$ cat config.mk
export PLATFORM = ihp-sg13g2
export DESIGN_NAME = wb_arbiter
export DESIGN_NICKNAME = d
export VERILOG_FILES = /design/src/rtl/wb_arbiter.sv
export SDC_FILE = /design/constraint.sdc
export NUM_CORES = 1
export LEC_CHECK = 0
export ABC_AREA = 1
export BUFFER_PORTS_ARGS = -buffer_cell sg13g2_buf_1
export CAP_MARGIN = 20
export CORE_ASPECT_RATIO = 1.2
export CORE_MARGIN = 20
export CORE_UTILIZATION = 56
export DETAILED_ROUTE_END_ITERATION = 12
export PLACE_DENSITY = 0.82
export SKIP_CTS_REPAIR_TIMING = 1
export SYNTH_ARGS = -nofsm -noshare
export SYNTH_HDL_FRONTEND = slang
export SYNTH_SLANG_ARGS = --single-unit
$ cat constraint.sdc
create_clock -name clk -period 1.46 [get_ports clk]
set_input_delay 0.292 -clock clk [delete_from_list [all_inputs] [get_ports clk]]
set_output_delay 0.292 -clock clk [all_outputs]
set_load 0.03 [all_outputs]
$ cat src/rtl/wb_arbiter.sv
// rtl/wb_arbiter.sv - writeback arbiter merging primary and FIFO-buffered secondary results
module wb_arbiter #(
    parameter int W     = 5,
    parameter int D     = 32,
    parameter int DEPTH = 2
) (
    input  logic                       clk,
    input  logic                       rst,
    input  logic                       p_we,
    input  logic [W-1:0]               p_wa,
    input  logic [D-1:0]               p_data,
    input  logic                       s_valid,
    output logic                       s_ready,
    input  logic [W-1:0]               s_wa,
    input  logic [D-1:0]               s_data,
    input  logic [W-1:0]               ra1,
    input  logic [W-1:0]               ra2,
    output logic                       hazard1,
    output logic                       hazard2,
    output logic                       rf_we,
    output logic [W-1:0]               rf_wa,
    output logic [D-1:0]               rf_data,
    output logic [$clog2(DEPTH):0]     pending
);

    localparam int PW = $clog2(DEPTH);
    localparam int CW = PW + 1;

    // Secondary FIFO storage; valid bits let a squashed entry still occupy its slot
    logic [DEPTH-1:0] valid_q, valid_d;
    logic [W-1:0]     wa_q   [DEPTH];
    logic [W-1:0]     wa_d   [DEPTH];
    logic [D-1:0]     data_q [DEPTH];
    logic [D-1:0]     data_d [DEPTH];
    logic [PW-1:0]    head_q, head_d;
    logic [PW-1:0]    tail_q, tail_d;
    logic [CW-1:0]    count_q, count_d;

    logic             rf_we_q, rf_we_d;
    logic [W-1:0]     rf_wa_q, rf_wa_d;
    logic [D-1:0]     rf_data_q, rf_data_d;

    logic             p_req;
    logic             push;
    logic             pop;

    assign s_ready = !rst && (count_q < CW'(DEPTH));
    assign pending = count_q;
    assign rf_we   = rf_we_q;
    assign rf_wa   = rf_wa_q;
    assign rf_data = rf_data_q;

    // Arbitration: primary wins, otherwise drain the FIFO head; squash older matching entries
    always_comb begin
        valid_d   = valid_q;
        wa_d      = wa_q;
        data_d    = data_q;
        head_d    = head_q;
        tail_d    = tail_q;
        rf_we_d   = 1'b0;
        rf_wa_d   = rf_wa_q;
        rf_data_d = rf_data_q;

        p_req = p_we && (p_wa != '0);
        push  = s_valid && s_ready && (s_wa != '0);
        pop   = !p_req && (count_q != '0);

        if (p_req) begin
            rf_we_d   = 1'b1;
            rf_wa_d   = p_wa;
            rf_data_d = p_data;
            for (int i = 0; i < DEPTH; i++) begin
                if (valid_q[i] && (wa_q[i] == p_wa)) begin
                    valid_d[i] = 1'b0;
                end
            end
        end else if (pop) begin
            rf_we_d         = valid_q[head_q];
            rf_wa_d         = wa_q[head_q];
            rf_data_d       = data_q[head_q];
            valid_d[head_q] = 1'b0;
            head_d          = head_q + PW'(1);
        end

        // Push comes after the squash so a same-cycle secondary result survives
        if (push) begin
            valid_d[tail_q] = 1'b1;
            wa_d[tail_q]    = s_wa;
            data_d[tail_q]  = s_data;
            tail_d          = tail_q + PW'(1);
        end

        count_d = count_q + CW'(push) - CW'(pop);
    end

    // Hazard detection against the registered write and every live FIFO entry
    always_comb begin
        hazard1 = rf_we_q && (rf_wa_q == ra1);
        hazard2 = rf_we_q && (rf_wa_q == ra2);
        for (int i = 0; i < DEPTH; i++) begin
            if (valid_q[i] && (wa_q[i] == ra1)) hazard1 = 1'b1;
            if (valid_q[i] && (wa_q[i] == ra2)) hazard2 = 1'b1;
        end
        if (ra1 == '0) hazard1 = 1'b0;
        if (ra2 == '0) hazard2 = 1'b0;
    end

    // State registers with synchronous reset; reset drops all buffered entries
    always_ff @(posedge clk) begin
        if (rst) begin
            valid_q   <= '0;
            head_q    <= '0;
            tail_q    <= '0;
            count_q   <= '0;
            rf_we_q   <= 1'b0;
            rf_wa_q   <= '0;
            rf_data_q <= '0;
            for (int i = 0; i < DEPTH; i++) begin
                wa_q[i]   <= '0;
                data_q[i] <= '0;
            end
        end else begin
            valid_q   <= valid_d;
            head_q    <= head_d;
            tail_q    <= tail_d;
            count_q   <= count_d;
            rf_we_q   <= rf_we_d;
            rf_wa_q   <= rf_wa_d;
            rf_data_q <= rf_data_d;
            for (int i = 0; i < DEPTH; i++) begin
                wa_q[i]   <= wa_d[i];
                data_q[i] <= data_d[i];
            end
        end
    end

endmodule

==> summary by stage, run 1 <==
Outcome
The flow ran to the end, but the final reports show violations. The checks that failed: fanout limit, setup timing.

Route
The DRC violation total after the first TritonRoute iteration is 279. For this run, design rule violations remaining after detail routing come to 0. Summing over every cut layer, the via total after detailed routing is 5811. The number of search-and-repair iterations in the first detailed-routing pass is 4.

The remaining antenna violation count after routing is 0. The average routed wire per standard cell is about 23 µm. The routed wire length is around 24000 µm. The number of vias per cell is about 5.5.

GRT
Summed over all layers, the global routing overflow is 0. The first global-routing pass estimated around 37000 µm of wire. The number of global-route vias before repair was 5614. The maximum number of pins on one net before global-route repair is 17. The initial antenna violation count is 0. For this run, the total global-route usage over all layers was measured as 0.100.

STA
The number of endpoints with negative hold slack in the final report is 0. At the pin with the least slew margin, the transition time is about 210 ps. Between clock sinks in the finished design, the worst skew comes to approximately 16 ps. The total setup violations reported at the end of the flow is 2. Of the available clock period, the critical path in the final layout requires 1.06. The worst slew margin relative to its limit is 0.917. The final max-slew violation count is 0. Setup repair after global routing could not meet its margin everywhere. The total negative slack for setup checks is -163 ps.

The maximum operating frequency is 0.645 GHz. In the post-route analysis, the smallest setup slack over all paths is -89.6 ps. The max-fanout violation count is 1. The smallest clock period supported by the final layout is computed as between 1500 and 2000 ps.

Floorplan
The total I/O pin count is 131. The number of well taps is 0. The height of the die is 194 µm. The initial utilization of the core area, before any placement, comes to 0.571.

The number of core rows is 40. The area enclosed by the die boundary is around 33000 µm². The region available for standard cell placement spans between 15000 and 20000 µm². The die outline width is ~170 µm.

Synthesis
The unique cell type count in the Yosys netlist is 26. Of the total synthesized cell area, the portion taken by AND, OR, NAND and NOR gates is 0.143. The dominant combinational cell family by area after synthesis is compound AO/OA/AOI/OAI gates.

The cell count after synthesis is between 700 and 800. After synthesis the netlist holds a flip-flop and latch count of roughly 120. The portion of netlist area occupied by mux cells is 0. The complex-gate fraction of the synthesized area is 0.202.

The post-synthesis cell area is 11100 µm². The count of synthesis-stage warnings from yosys is 1. The part of the Yosys area used for sequential elements is 0.522. The post-synthesis xor/xnor area fraction is 0.0315. The average instance area after synthesis is between 15 and 20 µm².

Critical path
The required time of the critical path is 1170 ps. STA puts the critical path data arrival time at around 1300 ps. Traced cell by cell, the critical path runs through buf_1, nor2_1, nor4_1, nand4_1, nand3_1, and2_1, buf_8. The longest individual stage delay on the worst path is between 150 and 200 ps.

On the critical path the largest part of the delay comes from simple AND/OR/NAND/NOR gates. The worst setup path is launched from a flip-flop. The worst setup path is captured at an output port. The standard cell with the maximum stage delay on the critical path is sg13g2_dfrbpq_2. Together, buffers and inverters on the worst path number 2. The critical path in this run is classified as flip-flop to output port.

The largest fanout on the critical path is 3.

Power and ir drop
The total power per unit cell area is a little under 700 nW/µm². Summed over all cells, the static leakage comes to 0.393 µW. The total power of the final layout is between 10000 and 15000 µW. VDD sags by at most 12.4 mV.

CTS
Counting along the longest clock path gives a buffer depth of 3. The tree built by TritonCTS fans out to between 100 and 150 sinks. The master cell of the clock root buffer is sg13g2_buf_8. The H-tree was split into 5 levels. The source-to-sink clock delay at the later pin of the worst-skew pair is 370 ps.

After clock tree synthesis, the clock-pin slew on the worst setup and hold paths is about 20 ps. TritonCTS built the clock tree. Buffers inserted during clock tree synthesis total slightly below 50.

Placed design
The number of I/O port buffers is 130. At the end of routability-driven placement, the weighted congestion stood at 0.562. The half-perimeter wire length after detailed placement is between 15000 and 20000 µm.

Layout
The commonest non-fill, non-tap cell in the layout is sg13g2_buf_1. The repair_antennas step left the layout with diodes totalling 0. In the layout the commonest cells are sg13g2_buf_1, sg13g2_o21ai_1, sg13g2_tiehi. The proportion of layout cells with a drive suffix above 1 is 0.0913.

The area added between synthesis and finish is 32.3%. The number of nets at the end of the flow is 1143.

Min path
The path class of the tightest hold or removal check is input port to flip-flop.

Flow run
The tool flagged a number of max-cap violations equal to 0.
==> cell families (layout without fill, tap and decap cells) <==
family / Yosys count / in the layout
AO/OA/AOI/OAI: 243 / 243
AND/OR/NAND/NOR: 195 / 195
buffers and inverters: 140 / 365
flip-flops: 118 / 118
XOR/XNOR: 24 / 24
other: 1 / 118
==> cell usage after synthesis <==
cell type / instances / area [µm²]
sg13g2_inv_1: 86 / 468
sg13g2_xnor2_1: 14 / 203
sg13g2_dfrbpq_1: 118 / 5780
sg13g2_buf_1: 23 / 167
sg13g2_nor2b_1: 1 / 9.07
sg13g2_xor2_1: 10 / 145
sg13g2_nand3_1: 50 / 454
sg13g2_nor4_1: 4 / 43.5
sg13g2_o21ai_1: 134 / 1220
sg13g2_a21oi_1: 101 / 916
sg13g2_a22oi_1: 3 / 32.5
sg13g2_nor3_1: 5 / 45.4
sg13g2_nor2_1: 20 / 145
sg13g2_nand2_1: 98 / 711
sg13g2_inv_2: 2 / 14.5
sg13g2_a221oi_1: 5 / 72.6
sg13g2_buf_2: 11 / 99.8
sg13g2_inv_4: 1 / 10.9
sg13g2_nand2_2: 3 / 32.7
sg13g2_nand2b_1: 1 / 9.07
sg13g2_tiehi: 1 / 7.26
sg13g2_buf_4: 6 / 87.1
sg13g2_and2_1: 3 / 27.2
sg13g2_nand4_1: 6 / 65.3
sg13g2_buf_8: 11 / 259
sg13g2_nor2_2: 4 / 43.5
==> final timing paths <==
check / cells after the start / from / slack (ps) / end
worst max-delay path: 7 / wa_q[0]$_SDFFE_PP0P_ / -90 / hazard2
worst min-delay path: 3 / s_data[27] / 100 / data_q[59]$_SDFFE_PP0P_
worst max register to register: 8 / pending[1]$_SDFF_PP0_ / 210 / data_q[54]$_SDFFE_PP0P_
worst min register to register: 2 / data_q[4]$_SDFFE_PP0P_ / 290 / data_q[4]$_SDFFE_PP0P_
==> state kept, by name, summed over array words and instances (netlist names) <==
| name | cells |
|---|---|
| head_q | 1 |
| pending | 2 |
| valid_q | 2 |
| rf_data | 32 |
| wa_q | 10 |
| tail_q | 1 |
| rf_wa | 5 |
| data_q | 64 |
| rf_we | 1 |
==> routing by layer <==
layer,wire length (µm),up-vias,track usage
Metal3,9350,197,0.136
Metal2,13700,2546,0.284
Metal5,6,-,0
Metal4,1110,2,0
Metal1,-,3066,-
==> worst register-to-register path, stage delays in order (launching register included) <==
cell and delay (ps):
sg13g2_dfrbpq_1 220, sg13g2_nor2_2 90, sg13g2_and2_1 100, sg13g2_nand2_2 90, sg13g2_nor2_1 140, sg13g2_buf_2 170, sg13g2_buf_1 150, sg13g2_o21ai_1 80
sg13g2_a21oi_1 80
==> layout make-up <==
class / instances / area (µm²)
clock buffers: 49 / 1500
fillers: 868 / 4740
repair buffers: 217 / 1730
flip-flops and latches: 118 / 5800
tie cells: 118 / 856
clock inverters: 10 / 54.4
inverters: 89 / 503
multi-input cells: 462 / 4190
==> where the power goes <==
group | total, µW | internal, µW | switching, µW
Combinational | 783 | 262 | 521
Sequential | 4740 | 4650 | 90.1
Clock | 4530 | 3260 | 1270
Total | 10000 | 8170 | 1880
==> through the flow <==
| step | std cells | hold WS [ps] | area (µm²) | util | setup WS (ps) |
|---|---|---|---|---|---|
| after floorplan | 838 | 266 | 11900 | - | 219 |
| after global placement | 997 | 276 | 12900 | 0.668 | 68.5 |
| after detailed placement | 997 | 281 | 12900 | 0.668 | 50.3 |
| after CTS | 1056 | 92.8 | 14500 | 0.749 | -180 |
| after global routing | 1063 | 62.6 | 14600 | 0.756 | -183 |
| final | 1063 | 105 | 14600 | 0.756 | -89.6 |
No activity file was read; power rests on OpenSTA's default activity.
==> run 2: changes to the inputs <==
--- a/config.mk
+++ b/config.mk
@@ -12,7 +12,7 @@
 export CORE_MARGIN = 20
 export CORE_UTILIZATION = 56
 export DETAILED_ROUTE_END_ITERATION = 12
-export PLACE_DENSITY = 0.82
+export PLACE_DENSITY_LB_ADDON = 0.3
 export SKIP_CTS_REPAIR_TIMING = 1
 export SYNTH_ARGS = -nofsm -noshare
 export SYNTH_HDL_FRONTEND = slang
==> summary by stage, run 2 (synthesis results as in run 1) <==
Outcome
Run status: finished with violations (unchanged). Violations in the final reports: fanout limit, setup timing (unchanged).

Critical path
The arrival time at the worst endpoint is 1240 ps (was 1260 ps). The largest fanout on the critical path was 4 (was 3). The internal reg-to-reg setup slack is 260 ps (was 210 ps). The number of cells traversed by the worst register-to-register path is 9 (was 8).

The category of the worst setup path launch point is a flip-flop (unchanged). The required time of the critical path is 1170 ps (about the same). The worst reg2reg path endpoint is wa_q[5]$_SDFFE_PP0P_ (was data_q[54]$_SDFFE_PP0P_).

The launch instance of the worst register-to-register path was pending[1]$_SDFF_PP0_ (unchanged). The path type of the worst setup path is flip-flop to output port (unchanged). The type of element capturing the critical path was an output port (unchanged).

Floorplan
The die outline width is 168 µm (unchanged). The number of well taps came to 0 (unchanged). The area enclosed by the die boundary is 32700 µm² (unchanged).

The number of core rows came to 40 (unchanged). The standard cell core area is 19400 µm² (unchanged). The initial cell density of the core is 0.571 (unchanged). The total I/O pin count was 131 (unchanged). The height of the die is 194 µm (unchanged).

Route
The routed wire length is 24300 µm (was 24100 µm). The DRC violations left is 0 (unchanged). The number of vias in the routed layout is 5742 (was 5811). The average routed wire per standard cell is 22.9 µm (was 22.7 µm).

The number of vias per cell is 5.41 (was 5.47). The DRC violation total after the first TritonRoute iteration is 282 (was 279). The number of search-and-repair iterations in the first detailed-routing pass was 7 (was 4).

The remaining antenna violation count after routing is 0 (unchanged).

STA
The minimum clock period came to 1530 ps (was 1550 ps). The total setup violations reported at the end of the flow is 2 (unchanged). The final max-slew violation count is 0 (unchanged).

The least setup slack across all paths after layout is -67.4 ps (was -89.6 ps). The number of endpoints with negative hold slack in the final report is 0 (unchanged). The maximum operating frequency is 0.655 GHz (was 0.645 GHz). The max-fanout violation count is 1 (unchanged).

The share of the cycle needed by the critical path after routing came to 1.05 (was 1.06). Unrepaired setup endpoints after global routing: true (unchanged). The minimum hold slack was 113 ps (was 105 ps). The transition time of the tightest slew-check pin was 286 ps (was 209 ps). The worst slew margin relative to its limit is 0.886 (was 0.917). The final worst clock skew is 10.1 ps (was 15.9 ps).

Layout
The proportion of layout cells with a drive suffix above 1 is 0.0924 (was 0.0913). The number of diodes added for antenna fixing was 0 (unchanged). The commonest non-fill, non-tap cell in the layout is sg13g2_buf_1 (unchanged). The register with the most flip-flops is data_q (unchanged). The area added between synthesis and finish is 32.0% (was 32.3%). The flip-flop count of the largest register, all copies and words added is 64 (unchanged).

Commonest non-fill, non-tap cells in the layout: sg13g2_buf_1, sg13g2_o21ai_1, sg13g2_tiehi (unchanged). The number of nets at the end of the flow is 1141 (was 1143). The post-route non-filler standard cell count came to 1061 (was 1063).

Min path
The critical hold path startpoint is s_data[29] (was s_data[27]). The classification of the worst-slack hold path is input port to flip-flop (unchanged). The endpoint of the worst hold path is data_q[29]$_SDFFE_PP0P_ (was data_q[59]$_SDFFE_PP0P_). The number of instances on the worst hold path is 3 (unchanged).

CTS
The number of buffers created by CTS was 49 (unchanged). The TritonCTS clock tree is done (unchanged). The number of H-tree branching levels came to 5 (unchanged). The source-to-sink clock delay at the later pin of the worst-skew pair was 360 ps (was 370 ps). The register clock-pin slew on the reported worst setup and hold paths is 20 ps (about the same). The maximum clock insertion buffer count is 3 (unchanged). The total clock sinks is 118 (unchanged).

The master cell of the clock root buffer was sg13g2_buf_8 (unchanged).

GRT
The first-pass GRT wire length is 38300 µm (was 36900 µm). The total congestion overflow after global routing is 0 (unchanged). The overall routing resource usage is 0.103 (was 0.100). The maximum number of pins on one net before global-route repair came to 17 (unchanged). The initial antenna violation count was 0 (unchanged). The number of global-route vias before repair came to 5842 (was 5614).

Flow run
The number of max-capacitance violations reported is 0 (unchanged).

Power and ir drop
The highest ir drop seen on vdd is 12.4 mV (about the same). The total power per unit cell area is 686 nW/µm² (about the same). The cell leakage power is 0.393 µW (about the same).

Placed design
The pre-CTS worst setup slack is -21.0 ps (was 50.3 ps). The number of I/O port buffers is 130 (unchanged). The count of placed standard cells including taps is 998 (was 997).

The half-perimeter wire length after detailed placement came to 18600 µm (was 18200 µm). The routability-driven placement congestion ratio is 0.571 (was 0.562).
-- run 2: per-stage QoR --
step / power (µW) / area [µm²] / TNS (ps) / util
global route: 10300 / 14600 / -294 / 0.754
floorplan: 5250 / 11900 / 0 / -
finish: 10000 / 14600 / -129 / 0.754
CTS: 10000 / 14500 / -361 / 0.749
global placement: 5500 / 12900 / 0 / 0.668
detailed placement: 5520 / 12900 / -58.8 / 0.668
-- run 2: worst max-delay path by stage --
stage	start	endpoint	slack, ps	depth (start not counted)
floorplan	rst	wa_q[8]$_SDFFE_PP0P_	220	10
global placement	p_wa[4]	rf_data[13]$_SDFFE_PP0P_	20	9
detailed placement	p_wa[4]	rf_wa[4]$_SDFFE_PP0P_	-20	11
CTS	wa_q[0]$_SDFFE_PP0P_	hazard2	-190	7
global route	wa_q[2]$_SDFFE_PP0P_	hazard2	-160	6
finish	wa_q[2]$_SDFFE_PP0P_	hazard1	-70	6
-- run 2: routing by layer --
metal   up-vias  GRT usage  wire length [µm]
Metal2     2519      0.281             13500
Metal1     3052          -                 -
Metal4        6    0.00186               944
Metal5        -          0                38
Metal3      165      0.146              9810
-- run 2: power by group --
part,total [µW],internal (µW),switching (µW)
Combinational,781,261,520
Sequential,4730,4650,88.1
Clock,4510,3260,1250
Total,10000,8170,1860
-- run 2: layout make-up --
cell class / count / area [µm²]
clock inverters: 10 / 54.4
inverters: 89 / 501
flip-flops and latches: 118 / 5790
fillers: 881 / 4770
repair buffers: 215 / 1710
tie cells: 118 / 856
clock buffers: 49 / 1500
multi-input cells: 462 / 4190
-- run 2: worst max-delay path: stages, from the launching register on --
cell and delay [ps]:
sg13g2_dfrbpq_2 200, sg13g2_xor2_1 110, sg13g2_nor4_1 160, sg13g2_nand4_1 120
sg13g2_and2_1 110, sg13g2_a21oi_2 70, sg13g2_buf_8 100
==> run 3: changes to the inputs <==
--- a/config.mk
+++ b/config.mk
@@ -10,7 +10,8 @@
 export CAP_MARGIN = 20
 export CORE_ASPECT_RATIO = 1.2
 export CORE_MARGIN = 20
-export CORE_UTILIZATION = 56
+export CORE_UTILIZATION = 60
+export CTS_CLUSTER_SIZE = 4
 export DETAILED_ROUTE_END_ITERATION = 12
 export PLACE_DENSITY_LB_ADDON = 0.3
 export SKIP_CTS_REPAIR_TIMING = 1
==> constraint.sdc (replaced) <==
create_clock -name clk -period 1.8 [get_ports clk]
set_input_delay 0.36 -clock clk [delete_from_list [all_inputs] [get_ports clk]]
set_output_delay 0.36 -clock clk [all_outputs]
set_load 0.03 [all_outputs]
==> summary by stage, run 3 (synthesis results as in run 1) <==
Outcome
Run status: finished with violations (unchanged). Violations in the final reports: fanout limit (was fanout limit, setup timing).

Floorplan
The number of well taps came to 0 (unchanged). The die outline width is 164 µm (was 168 µm). The height of the die is 189 µm (was 194 µm). The standard cell core area is 17700 µm² (was 19400 µm²).

The total I/O pin count is 131 (unchanged). The area enclosed by the die boundary is 31000 µm² (was 32700 µm²). The number of core rows is 38 (was 40). The initial cell density of the core is 0.625 (was 0.571).

CTS
The number of H-tree branching levels was 5 (unchanged). The master cell of the clock root buffer is sg13g2_buf_8 (unchanged). The total clock sinks was 118 (unchanged). The source-to-sink clock delay at the later pin of the worst-skew pair came to 360 ps (about the same).

The register clock-pin slew on the reported worst setup and hold paths is 20 ps (about the same). The maximum clock insertion buffer count was 3 (unchanged). The number of buffers created by CTS is 49 (unchanged). The TritonCTS clock tree is done (unchanged).

Route
The top layer reached by signal wires was Metal5 (unchanged). The routed length on Metal2 is 13100 µm (was 13500 µm). The routed wire length is 24600 µm (was 24300 µm). The DRC violation total after the first TritonRoute iteration came to 399 (was 282). The Metal4 wire length is 1580 µm (was 944 µm). The number of vias in the routed layout is 5797 (was 5742). The average routed wire per standard cell is 23.6 µm (was 22.9 µm). The number of search-and-repair iterations in the first detailed-routing pass is 5 (was 7). The DRC violations left came to 0 (unchanged). The remaining antenna violation count after routing was 0 (unchanged). The wire length on Metal3 is 9890 µm (was 9810 µm). The number of vias per cell is 5.56 (was 5.41).

STA
Counting I/O delays and the setup requirement, the final critical path takes roughly 1700 ps. The total setup violations reported at the end of the flow was 0 (was 2). Unrepaired setup endpoints after global routing: false (was true). The final max-slew violation count came to 0 (unchanged).

The worst slew margin relative to its limit is 0.902 (was 0.886). The final worst clock skew is 9.47 ps (was 10.1 ps). The transition time of the tightest slew-check pin was 246 ps (was 286 ps). The total negative slack for setup checks was 0 ps (was -129 ps). The number of endpoints with negative hold slack in the final report was 0 (unchanged). Based on the critical path, the design can be clocked at up to ~0.6 GHz. Dividing the final minimum period by the clock period gives 0.928. The max-fanout violation count is 1 (unchanged).

Critical path
The largest fanout on the critical path is 5 (was 4). The category of the worst setup path launch point is a flip-flop (unchanged). The number of cells traversed by the worst register-to-register path is 8 (was 9).

The type of element capturing the critical path is an output port (unchanged). The worst reg2reg path endpoint is data_q[38]$_SDFFE_PP0P_ (was wa_q[5]$_SDFFE_PP0P_). The path type of the worst setup path is flip-flop to output port (unchanged). The internal reg-to-reg setup slack is 470 ps (was 260 ps). The arrival time at the worst endpoint is 1310 ps (was 1240 ps). The launch instance of the worst register-to-register path is pending[1]$_SDFF_PP0_ (unchanged). The required time of the critical path is 1440 ps (was 1170 ps). CP cell instances: inv_2, nor2_1, nor4_1, nand4_1, and2_1, a21oi_1, buf_2 (was xor2_1, nor4_1, nand4_1, and2_1, a21oi_2, buf_8). The longest individual stage delay on the worst path came to 240 ps (was 200 ps).

The standard cell with the maximum stage delay on the critical path is sg13g2_dfrbpq_1 (was sg13g2_dfrbpq_2).

GRT
The maximum number of pins on one net before global-route repair is 17 (unchanged). The overall routing resource usage is 0.108 (was 0.103). The number of global-route vias before repair is 5769 (was 5842). The initial antenna violation count was 0 (unchanged).

The total congestion overflow after global routing is 0 (unchanged). The first-pass GRT wire length is 38300 µm (about the same).

Power and ir drop
The switching power is 1520 µW (was 1860 µW). The internal power contribution was 6600 µW (was 8170 µW). The clock group share of total power came to 0.452 (was 0.450). The sequential power share came to 0.473 (was 0.472).

The total power of the final layout is 8120 µW (was 10000 µW). The highest ir drop seen on vdd is 13.8 mV (was 12.4 mV). The cell leakage power is 0.308 µW (was 0.393 µW). The total power per unit cell area is 567 nW/µm² (was 686 nW/µm²). The combinational fraction of design power is 0.075 (was 0.078). The switching share of total power came to 0.187 (was 0.186).

Flow run
The number of max-capacitance violations reported was 0 (unchanged).

Layout
Commonest non-fill, non-tap cells in the layout: sg13g2_buf_1, sg13g2_o21ai_1, sg13g2_tiehi (unchanged). The register with the most flip-flops is data_q (unchanged). The number of diodes added for antenna fixing is 0 (unchanged).

The number of nets at the end of the flow came to 1123 (was 1141). The count of filler cells inserted in the layout is 730 (was 881). The flip-flop count of the largest register, all copies and words added is 64 (unchanged). The commonest non-fill, non-tap cell in the layout is sg13g2_buf_1 (unchanged). The proportion of layout cells with a drive suffix above 1 came to 0.0709 (was 0.0924). The area added between synthesis and finish is 29.5% (was 32.0%).

Placed design
The number of I/O port buffers is 130 (unchanged). The routability-driven placement congestion ratio is 0.520 (was 0.571). The half-perimeter wire length after detailed placement is 18300 µm (was 18600 µm).

Min path
The classification of the worst-slack hold path is input port to flip-flop (unchanged). The critical hold path startpoint is s_data[10] (was s_data[29]). The endpoint of the worst hold path is data_q[42]$_SDFFE_PP0P_ (was data_q[29]$_SDFFE_PP0P_). The number of instances on the worst hold path is 3 (unchanged).
## run 3: stage by stage
step | setup WS [ps] | util | hold WS [ps] | instance area, µm² | instances
2_1_floorplan | 453 | - | 266 | 11900 | 838
4_1_cts | 28.5 | 0.808 | 159 | 14300 | 1043
3_5_place_dp | 151 | 0.720 | 279 | 12800 | 984
6_report | 130 | 0.809 | 175 | 14300 | 1043
3_3_place_gp | 206 | 0.720 | 274 | 12800 | 984
5_1_grt | 18.4 | 0.809 | 158 | 14300 | 1043
## run 3: power by group through the flow
| stage | sequential (µW) | combinational (µW) | clock (µW) |
|---|---|---|---|
| 5_1_grt | 3850 | 682 | 3820 |
| 3_5_place_dp | 3860 | 596 | 0 |
| 6_report | 3840 | 610 | 3670 |
| 4_1_cts | 3840 | 605 | 3680 |
| 2_1_floorplan | 3910 | 350 | 0 |
| 3_3_place_gp | 3860 | 586 | 0 |
## run 3: final cells by class
type                       count  area, µm²  area share
sequential                   118       5780       0.403
multi-input combinational    462       4170       0.291
clock buffer                  49       1500       0.105
timing repair buffer         197       1470       0.102
tie                          118        856      0.0598
inverter                      89        495      0.0346
clock inverter                10       54.4     0.00380
## run 3: worst max path at each step
| stage | end | from | cells after the start | slack [ps] |
|---|---|---|---|---|
| 2_1_floorplan | hazard1 | ra1[1] | 6 | 450 |
| 3_3_place_gp | rf_data[6]$_SDFFE_PP0P_ | p_wa[1] | 10 | 210 |
| 3_5_place_dp | rf_data[7]$_SDFFE_PP0P_ | p_wa[3] | 10 | 150 |
| 4_1_cts | hazard2 | wa_q[0]$_SDFFE_PP0P_ | 7 | 30 |
| 5_1_grt | hazard2 | wa_q[0]$_SDFFE_PP0P_ | 7 | 20 |
| 6_report | hazard1 | wa_q[0]$_SDFFE_PP0P_ | 7 | 130 |
## run 3: worst max-delay path: cells and delay by family, from the launching register on
kind	cells	cell delay, ps
buffers and inverters	2	220
AND/OR/NAND/NOR	4	420
flip-flops	1	240
AO/OA/AOI/OAI	1	70
## run 3: layer usage
metal	track usage	up-vias
Metal1	-	3012
Metal2	0.288	2537
Metal3	0.155	244
Metal4	0.00317	4
Metal5	0	-
